[config.mk]
export PLATFORM = asap7
export DESIGN_NAME = uart_rx
export DESIGN_NICKNAME = d
export VERILOG_FILES = /design/src/rtl/uart_rx.sv
export SDC_FILE = /design/constraint.sdc
export NUM_CORES = 1
export LEC_CHECK = 0
export BUFFER_PORTS_ARGS = -buffer_cell BUFx2_ASAP7_75t_R
export CORE_MARGIN = 1.5
export CORE_UTILIZATION = 50
export CORNER = BC
export CTS_BUF_LIST = BUFx4_ASAP7_75t_R
export DETAILED_ROUTE_END_ITERATION = 10
export GPL_TIMING_DRIVEN = 0
export MAX_ROUTING_LAYER = M5
export PLACE_DENSITY = 0.71
export SLEW_MARGIN = 20
export SYNTH_ARGS = -nofsm -noshare
export SYNTH_HDL_FRONTEND = slang
export SYNTH_SLANG_ARGS = --single-unit
export TNS_END_PERCENT = 30
[constraint.sdc]
# times in ps, capacitances in fF
create_clock -name clk -period 270 [get_ports clk]
set_clock_uncertainty 20 [all_clocks]
set_input_delay 13.5 -clock clk [delete_from_list [all_inputs] [get_ports clk]]
set_output_delay 13.5 -clock clk [all_outputs]
set_load 2 [all_outputs]
[src/rtl/uart_rx.sv]
// uart_rx: 8N1 serial receiver with a mid-bit sampling FSM, consumer
// handshake (data_ready / rx_ack), overrun and framing-error flags.
// All decisions are taken on the synchronised line rx_s.
module uart_rx #(
    parameter int CLKS_PER_BIT = 16
) (
    input  logic       clk,
    input  logic       rst_n,
    input  logic       data_in,
    input  logic       rx_ack,
    output logic [7:0] data,
    output logic       data_valid,
    output logic       data_ready,
    output logic       frame_err,
    output logic       overrun,
    output logic       busy
);

    localparam int CNT_W = (CLKS_PER_BIT > 2) ? $clog2(CLKS_PER_BIT) : 1;
    localparam logic [CNT_W-1:0] CNT_LAST = CNT_W'(CLKS_PER_BIT - 1);
    localparam logic [CNT_W-1:0] CNT_HALF = CNT_W'(CLKS_PER_BIT / 2 - 1);
    localparam logic [CNT_W-1:0] CNT_ONE  = CNT_W'(1);
    localparam logic [CNT_W-1:0] CNT_ZERO = CNT_W'(0);

    typedef enum logic [2:0] {
        ST_IDLE  = 3'd0,
        ST_START = 3'd1,
        ST_DATA  = 3'd2,
        ST_STOP  = 3'd3,
        ST_BREAK = 3'd4
    } state_t;

    // Synchroniser; rx_s is the second flop and the only view of the line.
    logic sync1_r;
    logic rx_s;

    state_t           state_r,   state_n;
    logic [CNT_W-1:0] cnt_r,     cnt_n;
    logic [2:0]       bit_idx_r, bit_idx_n;
    logic [7:0]       shift_r,   shift_n;

    logic [7:0] data_r,       data_n;
    logic       data_valid_r, data_valid_n;
    logic       data_ready_r, data_ready_n;
    logic       frame_err_r,  frame_err_n;
    logic       overrun_r,    overrun_n;
    logic       busy_r;

    logic good_frame_s;
    logic bad_stop_s;

    // Two-flop synchroniser on the asynchronous serial line (idle high).
    always_ff @(posedge clk or negedge rst_n) begin
        if (!rst_n) begin
            sync1_r <= 1'b1;
            rx_s    <= 1'b1;
        end else begin
            sync1_r <= data_in;
            rx_s    <= sync1_r;
        end
    end

    // Next-state logic: bit timing, sampling and stop-bit qualification.
    always_comb begin
        state_n      = state_r;
        cnt_n        = cnt_r;
        bit_idx_n    = bit_idx_r;
        shift_n      = shift_r;
        good_frame_s = 1'b0;
        bad_stop_s   = 1'b0;
        case (state_r)
            ST_IDLE: begin
                cnt_n     = CNT_ZERO;
                bit_idx_n = 3'd0;
                if (!rx_s) begin
                    state_n = ST_START;
                end else begin
                    state_n = ST_IDLE;
                end
            end
            ST_START: begin
                if (cnt_r == CNT_HALF) begin
                    cnt_n     = CNT_ZERO;
                    bit_idx_n = 3'd0;
                    // Still low at mid start bit: genuine start, else a glitch.
                    if (!rx_s) begin
                        state_n = ST_DATA;
                    end else begin
                        state_n = ST_IDLE;
                    end
                end else begin
                    cnt_n = cnt_r + CNT_ONE;
                end
            end
            ST_DATA: begin
                if (cnt_r == CNT_LAST) begin
                    cnt_n              = CNT_ZERO;
                    shift_n[bit_idx_r] = rx_s;
                    if (bit_idx_r == 3'd7) begin
                        bit_idx_n = 3'd0;
                        state_n   = ST_STOP;
                    end else begin
                        bit_idx_n = bit_idx_r + 3'd1;
                    end
                end else begin
                    cnt_n = cnt_r + CNT_ONE;
                end
            end
            ST_STOP: begin
                if (cnt_r == CNT_LAST) begin
                    cnt_n = CNT_ZERO;
                    if (rx_s) begin
                        good_frame_s = 1'b1;
                        state_n      = ST_IDLE;
                    end else begin
                        bad_stop_s = 1'b1;
                        state_n    = ST_BREAK;
                    end
                end else begin
                    cnt_n = cnt_r + CNT_ONE;
                end
            end
            ST_BREAK: begin
                // Line must return high before a new start can be seen.
                cnt_n = CNT_ZERO;
                if (rx_s) begin
                    state_n = ST_IDLE;
                end else begin
                    state_n = ST_BREAK;
                end
            end
            default: begin
                state_n   = ST_IDLE;
                cnt_n     = CNT_ZERO;
                bit_idx_n = 3'd0;
            end
        endcase
    end

    // Consumer-facing flags: frame completion and acknowledge handling.
    always_comb begin
        data_n       = data_r;
        data_valid_n = 1'b0;
        data_ready_n = data_ready_r;
        frame_err_n  = frame_err_r;
        overrun_n    = overrun_r;
        if (good_frame_s) begin
            data_n       = shift_r;
            data_valid_n = 1'b1;
            data_ready_n = 1'b1;
            frame_err_n  = 1'b0;
            // An ack in the same cycle consumes the old byte, so no overrun.
            if (rx_ack) begin
                overrun_n = 1'b0;
            end else begin
                overrun_n = overrun_r | data_ready_r;
            end
        end else if (bad_stop_s) begin
            frame_err_n = 1'b1;
            if (rx_ack) begin
                data_ready_n = 1'b0;
                overrun_n    = 1'b0;
            end else begin
                data_ready_n = data_ready_r;
                overrun_n    = overrun_r;
            end
        end else if (rx_ack) begin
            data_ready_n = 1'b0;
            overrun_n    = 1'b0;
            frame_err_n  = 1'b0;
        end else begin
            data_ready_n = data_ready_r;
        end
    end

    // FSM state, counters and shift register.
    always_ff @(posedge clk or negedge rst_n) begin
        if (!rst_n) begin
            state_r   <= ST_IDLE;
            cnt_r     <= CNT_ZERO;
            bit_idx_r <= 3'd0;
            shift_r   <= 8'h00;
        end else begin
            state_r   <= state_n;
            cnt_r     <= cnt_n;
            bit_idx_r <= bit_idx_n;
            shift_r   <= shift_n;
        end
    end

    // Registered outputs; busy tracks the state register exactly.
    always_ff @(posedge clk or negedge rst_n) begin
        if (!rst_n) begin
            data_r       <= 8'h00;
            data_valid_r <= 1'b0;
            data_ready_r <= 1'b0;
            frame_err_r  <= 1'b0;
            overrun_r    <= 1'b0;
            busy_r       <= 1'b0;
        end else begin
            data_r       <= data_n;
            data_valid_r <= data_valid_n;
            data_ready_r <= data_ready_n;
            frame_err_r  <= frame_err_n;
            overrun_r    <= overrun_n;
            busy_r       <= (state_n != ST_IDLE);
        end
    end

    assign data       = data_r;
    assign data_valid = data_valid_r;
    assign data_ready = data_ready_r;
    assign frame_err  = frame_err_r;
    assign overrun    = overrun_r;
    assign busy       = busy_r;

endmodule

==> results of run 1 <==
-- through the flow --
step | hold WS (ps) | cell area, sq um | instances
4_1_cts | 5.909 | 29.58 | 276
6_report | 7.684 | 29.58 | 276
3_5_place_dp | -5.369 | 27.73 | 252
5_1_grt | 6.934 | 29.58 | 276
3_3_place_gp | -5.399 | 27.73 | 252
2_1_floorplan | -32.29 | 25.11 | 186
-- sequential cells by signal (all words and copies together), names as in the netlist --
signal and flops:
data_valid 1, state_r 3, overrun 1, rx_s 1
bit_idx_r 3, busy 1, sync1_r 1, cnt_r 4
shift_r 8, frame_err 1, data_ready 1, data 8
-- area by class of cell --
type,instances,area [sq um]
Fill cell,251,16.71
Sequential cell,33,12.51
Multi-Input combinational cell,88,9.317
Timing Repair Buffer,32,2.333
Tap cell,50,1.458
Tie cell,33,1.443
Inverter,24,1.094
Buffer,8,0.7436
Clock buffer,5,0.5103
Clock inverter,3,0.1750
-- critical path: stages, from the launching register on --
cell and delay [ps]:
DFFASRHQNx1 44, BUFx6f 19, OR5x1 40, OR4x1 37
BUFx6f 22, AND2x4 16, AOI21x1 8
-- worst max path at each step --
stage | from | to | slack (ps) | cells past startpoint
after CTS | state_r[0]$_DFF_PN0_ | data[3]$_DFFE_PN0P_ | 47 | 6
after floorplan | cnt_r[0]$_DFF_PN0_ | state_r[0]$_DFF_PN0_ | 61 | 5
after global routing | state_r[0]$_DFF_PN0_ | data[0]$_DFFE_PN0P_ | 42 | 6
after detailed placement | state_r[0]$_DFF_PN0_ | data[3]$_DFFE_PN0P_ | 50 | 6
after global placement | cnt_r[0]$_DFF_PN0_ | state_r[0]$_DFF_PN0_ | 52 | 5
final | state_r[0]$_DFF_PN0_ | data[3]$_DFFE_PN0P_ | 46 | 6
-- logic make-up (layout without fill, tap and decap cells) --
group / count (synthesis) / after routing / share of synthesized area, %
AND/OR/NAND/NOR: 55 / 55 / 23.43
flip-flops: 33 / 33 / 52.77
AO/OA/AOI/OAI: 32 / 32 / 15.19
buffers and inverters: 32 / 72 / 7.749
other: 1 / 33 / 0.1845
XOR/XNOR: 1 / 1 / 0.6765
-- power groups by stage --
| stage | Clock [mW] | Combinational (mW) | Sequential, mW |
|---|---|---|---|
| global route | 0.118 | 0.202 | 0.203 |
| detailed placement | 0 | 0.189 | 0.205 |
| CTS | 0.112 | 0.194 | 0.201 |
| finish | 0.110 | 0.194 | 0.201 |
| floorplan | 0 | 0.160 | 0.201 |
| global placement | 0 | 0.186 | 0.203 |
-- cell usage in the layout (no fill, tap or decap), drive strengths merged --
cell       count
AND2          15
AND3           4
AND4           2
AO21           3
AO32           1
AOI21          8
BUF           45
DFFASRHQN     33
INV           27
NAND2          5
NOR2           5
NOR3           2
OA21           5
OA211          3
OAI21         11
OAI22          1
OR2            4
OR3           11
OR4            3
OR5            4
TIEHI         33
XOR2           1
-- layer usage --
layer	track usage (%)	vias up	part of all wire [%]
M1	-	614	-
M2	10.65	858	39
M3	10.90	61	52
M4	2.013	16	5.9
M5	1.574	0	3.1
M6	-	0	0
M7	-	-	0
==> summary.md, run 1 <==
| Metric | Value |
|---|---|
| Routed WL per cell | 1.402 um |
| Die height | 9.885 um |
| Total negative setup slack | 0 ps |
| Reg power frac | 39.8% |
| Max frequency | 4467 MHz |
| Fin crit period | 223.8 ps |
| Combinational Power Share | 38.4% |
| Post-Syn Area | 23.71 sq um |
| Most common cell in the netlist | DFFASRHQNx1 |
| Final WL | 387 um |
| Synth Register Bits | 33 |
| P_leak | 14.45 nW |
| TritonCTS clock tree | done |
| Maxcap violations | 0 |
| IO Port Bufs | 16 |
| Reg2reg start | state_r[0]$_DFF_PN0_ |
| Final GP Congestion | 0.5315 |
| Via count | 1549 |
| Post-CTS Setup Bufs | 0 |
| CTS Buf Count | 5 |
| Nature of the critical path endpoint | flop |
| H-tree levels | 2 |
| Final period util | 82.90% |
| Area leader, netlist | DFFASRHQNx1 |
| Async set-reset flop share out of synthesis | 100.0% |
| Share of post-route cells with drive strength above 1 | 34.07% |
| P&R area growth vs syn | 24.79% |
| Arr. time, crit path | 231 ps |
| Register-to-register setup slack | 46 ps |
| NetSw | 0.1800 mW |
| Crit Reg-Reg Endpoint | data[3]$_DFFE_PN0P_ |
| Ranking of synthesized cells by area | DFFASRHQNx1 (53%), OAI21x1 (5.4%), AND2x4 (4.3%) |
| Ant diodes | 0 |
| Final setup fails | 0 |
| Place WS | 49.73 ps |
| Sequential area share after synthesis | 52.77% |
| Starting density of the core | 51.21% |
| Initial DRC Count | 39 |
| DP HPWL | 266.6 um |
| Post-Route Utilization | 63.91% |
| Vias/cell | 5.612 |
| Int Power | 0.3250 mW |
| I/O Pins | 17 |
| Power density cells | 17070 mW/mm^2 |
| Post-synth top area share | 52.77% |
| Outcome | complete, no violations |
| ANT nets after route | 0 |
| M3 WL | 201 um |
| M4 wire len | 23 um |
| Clock-pin slew on the worst setup and hold paths | 16 ps |
| Clock Sinks | 33 |
| Worst setup margin | 46.16 ps |
| Vias in the first global route | 1448 |
| Sw frac | 35.65% |
| Avg Cell Area, Syn | 0.1539 sq um |
| Cells after synthesis | 154 |
| Total Power | 0.5050 mW |
| M2 Wirelength | 150 um |
| # hold bufs at CTS | 16 |
| All-Layer GR Usage | 6.739% |
| Max_slew headroom | 67.60% |
| Rows | 25 |
| Drt pass-1 iters | 2 |
| Post_cts resized | 0 |
| R2R cell count | 6 |
| Worst slew pin tran | 103.7 ps |
| Unrepaired setup endpoints after global routing | no |
| Max VDD drop | 3.449 mV |
| Clk buf depth | 2 |
| Worst-Skew Late Latency | 40 ps |
| Clock Root Buffer | BUFx4 |
| Nets | 229 |
| Core Area | 46.29 sq um |
| Critical path class | flop to flop |
| Fin. max-slew vios | 0 |
| Largest net degree at the start of global routing | 32 |
| Horiz. Die Dim | 9.885 um |
| First-pass GRT wire length | 656 um |
| DRC viols | 0 |
| Synth Flop Type | DFFASRHQNx1 |
| Yosys warnings | 1 |
| Final count of hold timing violations | 0 |
| Die Area | 97.71 sq um |
| WP data required | 277 ps |
| Hold Path Class | input pin to async pin |
| Commonest cells in the netlist | DFFASRHQNx1 (33), INVx1 (23), OAI21x1 (11), OR3x1 (11) |
| Crit path max fanout | 10 |
| Total gr overflow | 0 |
| Startpoint types | flop |
| Clock power share | 21.8% |
| Synth cell types | 26 |
(Power assumes the default switching activity.)
==> run 2: changes to the inputs <==
Settings changed: ABC_AREA from default to 1, PLACE_DENSITY 0.71 to 0.73.
Clock period 270 ps to 190 ps, I/O delays scaled along.
==> summary.md, run 2 <==
| Metric | Value |
|---|---|
| Outcome | finished with violations |
| Failing checks | negative hold slack |
| ANT nets after route | 0 (unchanged) |
| Synth cell types | 23 (-12%) |
| Max_slew headroom | 65.99% (-1.6 points) |
| CTS Buf Count | 5 (unchanged) |
| Largest net degree at the start of global routing | 34 (+6.3%) |
| R2R cell count | 9 (+3) |
| Post-synth top area share | 44.64% (-8.1 points) |
| Maxcap violations | 0 (unchanged) |
| Final setup fails | 0 (unchanged) |
| Power density cells | 23210 mW/mm^2 (+36%) |
| DRC viols | 0 (unchanged) |
| Arr. time, crit path | 194 ps (-37 ps) |
| Ranking of synthesized cells by area | DFFASRHQNx1 (45%), NAND2x1 (12%), OAI21x1 (9.6%) |
| Vias/cell | 5.096 (-9.2%) |
| Most common cell after layout, fill and taps aside | INVx1 |
| Nature of the critical path endpoint | flop |
| WP data required | 197 ps (-80 ps) |
| Max VDD drop | 4.904 mV (+42%) |
| Commonest cells after routing, fill and taps aside | INVx1 (39), NAND2x1 (35), DFFASRHQNx1 (33), TIEHIx1 (33), BUFx2 (28) |
| Drt pass-1 iters | 3 (+1) |
| Cells after synthesis | 197 (+28%) |
| Critical path class | flop to flop |
| Worst-Skew Late Latency | 41 ps (about the same) |
| Commonest cells in the netlist | INVx1 (39), NAND2x1 (37), DFFASRHQNx1 (33) |
| Final period util | 98.05% (+15 points) |
| First-pass GRT wire length | 722 um (+10%) |
| H-tree levels | 2 (unchanged) |
| Fin. max-slew vios | 0 (unchanged) |
| Total negative setup slack | 0 ps (unchanged) |
| Final count of hold timing violations | 1 (+1) |
| Final WL | 408 um (+5.4%) |
| Nets | 282 (+23%) |
| All-Layer GR Usage | 6.512% (-0.23 points) |
| Post-Syn Area | 28.02 sq um (+18%) |
| Via count | 1697 (+9.6%) |
| Async set-reset flop share out of synthesis | 100.0% (unchanged) |
| Yosys warnings | 1 (unchanged) |
| Clock Root Buffer | BUFx4 |
| Clock Sinks | 33 (unchanged) |
| Die Area | 110.0 sq um (+13%) |
| IO Port Bufs | 16 (unchanged) |
| Horiz. Die Dim | 10.49 um (+6.1%) |
| Placed cells | 299 (+19%) |
| Core Area | 54.33 sq um (+17%) |
| Vias in the first global route | 1661 (+15%) |
| DP HPWL | 301.1 um (+13%) |
| Finished Layout Cells | 333 (+21%) |
| Rows | 27 (+8.0%) |
| Fin crit period | 186.3 ps (-37.55 ps) |
| FILL cells | 298 (+19%) |
| Final GP Congestion | 0.4973 (-6.4%) |
| Avg Cell Area, Syn | 0.1422 sq um (-7.6%) |
| Max frequency | 5368 MHz (+20%) |
| Share of post-route cells with drive strength above 1 | 27.24% (-6.8 points) |
| Worst setup margin | 3.714 ps (-42.45 ps) |
| Worst slew pin tran | 108.8 ps (+5.164 ps) |
| Ant diodes | 0 (unchanged) |
| Die height | 10.49 um (+6.1%) |
| WHS | -0.9378 ps (-8.622 ps) |
| Startpoint types | flop |
| Synth Flop Type | DFFASRHQNx1 |
| P&R area growth vs syn | 25.34% |
| Most common cell in the netlist | INVx1 |
| Hold Path Class | input pin to async pin |
| Starting density of the core | 51.58% (+0.37 points) |
| Crit path max fanout | 10 (unchanged) |
| TritonCTS clock tree | done |
| Sequential area share after synthesis | 44.64% (-8.1 points) |
| Total Power | 0.8153 mW (+61%) |
| Unrepaired setup endpoints after global routing | yes |
| Clk buf depth | 2 (unchanged) |
| Clock-pin slew on the worst setup and hold paths | 15 ps (about the same) |
| Initial DRC Count | 33 (-15%) |
| Place WS | -11.20 ps (-60.92 ps) |
| Area leader, netlist | DFFASRHQNx1 |
| Routed WL per cell | 1.225 um (-13%) |
| Synth Register Bits | 33 (unchanged) |
| P_leak | 18.23 nW (+26%) |
| I/O Pins | 17 (unchanged) |
| Total gr overflow | 0 (unchanged) |
## run 2: cell count changes in the layout (fill, tap and decap cells not counted), sizes merged, moves of 4 or more
cell / before / now
NAND2: 5 / 40
NOR2: 5 / 20
OA21: 5 / 1
BUF: 45 / 54
OR5: 4 / 0
INV: 27 / 43
NAND3: 0 / 9
OR3: 11 / 1
OAI21: 11 / 23
AND2: 15 / 5
## run 2: layout make-up
class | count | area (sq um) | area share, %
repair buffers | 42 | 3.266 | 9.298
clock inverters | 2 | 0.1312 | 0.3736
multi-input cells | 116 | 12.70 | 36.16
flip-flops and latches | 33 | 12.51 | 35.62
clock buffers | 6 | 0.6124 | 1.743
inverters | 41 | 1.837 | 5.230
well taps | 54 | 1.575 | 4.483
tie cells | 33 | 1.443 | 4.110
plain buffers | 6 | 1.050 | 2.989
## run 2: cell families (layout without fill, tap and decap cells)
| logic type | Yosys count | in the layout | share of synthesized area, % |
|---|---|---|---|
| buf+inv | 47 | 97 | 10.30 |
| simple gates | 84 | 84 | 31.74 |
| flops | 33 | 33 | 44.64 |
| compound gates | 32 | 32 | 13.16 |
| other cells | 1 | 33 | 0.1561 |
## run 2: critical path, stage by stage (launching register included)
cell and delay [ps]:
DFFASRHQNx1 43, BUFx6f 18, INVx3 8, NOR2x2 11
NAND2x2 12, NOR2x2 11, NAND2x2 11, BUFx6f 17
NAND2x1 10, OAI21x1 6
## run 2: final timing paths
kind | start | to | slack [ps]
min | rst_n | overrun$_DFFE_PN0P_ | -0.9
min reg2reg | sync1_r$_DFF_PN1_ | rx_s$_DFF_PN1_ | 12
min in group clk | rx_ack | overrun$_DFFE_PN0P_ | 2
max in group asynchronous | rst_n | rx_s$_DFF_PN1_ | 104
max reg2reg | state_r[2]$_DFF_PN0_ | data[0]$_DFFE_PN0P_ | 4
max | state_r[2]$_DFF_PN0_ | data[0]$_DFFE_PN0P_ | 4
## run 2: power breakdown
part	switching (mW)	total [mW]	internal (mW)
logic	0.239	0.403	0.165
registers	0.0258	0.242	0.216
clock network	0.0903	0.170	0.0797
total	0.355	0.815	0.461
## run 2: per-layer routing
metal / GRT usage [%] / wire, um
M7: - / 0
M2: 11.31 / 181
M5: 1.813 / 12
M6: - / 0
M4: 1.643 / 16
M3: 9.675 / 198
## run 2: metrics by stage
stage	cell area (sq um)	util, %	hold WS, ps
finish	35.12	64.65	-0.9378
global route	35.12	64.65	1.412
CTS	34.57	63.63	0.2595
detailed placement	32.16	59.21	-9.281
global placement	32.16	59.21	-9.338
floorplan	29.42	-	-36.29
## run 2: timing repair
item,CTS,global route
endpoints found under the setup margin,16,17
setup buffers,9,5
pin swaps,1,4
gates resized for setup,0,2
endpoints found under the hold margin,37,0
hold buffers,12,0
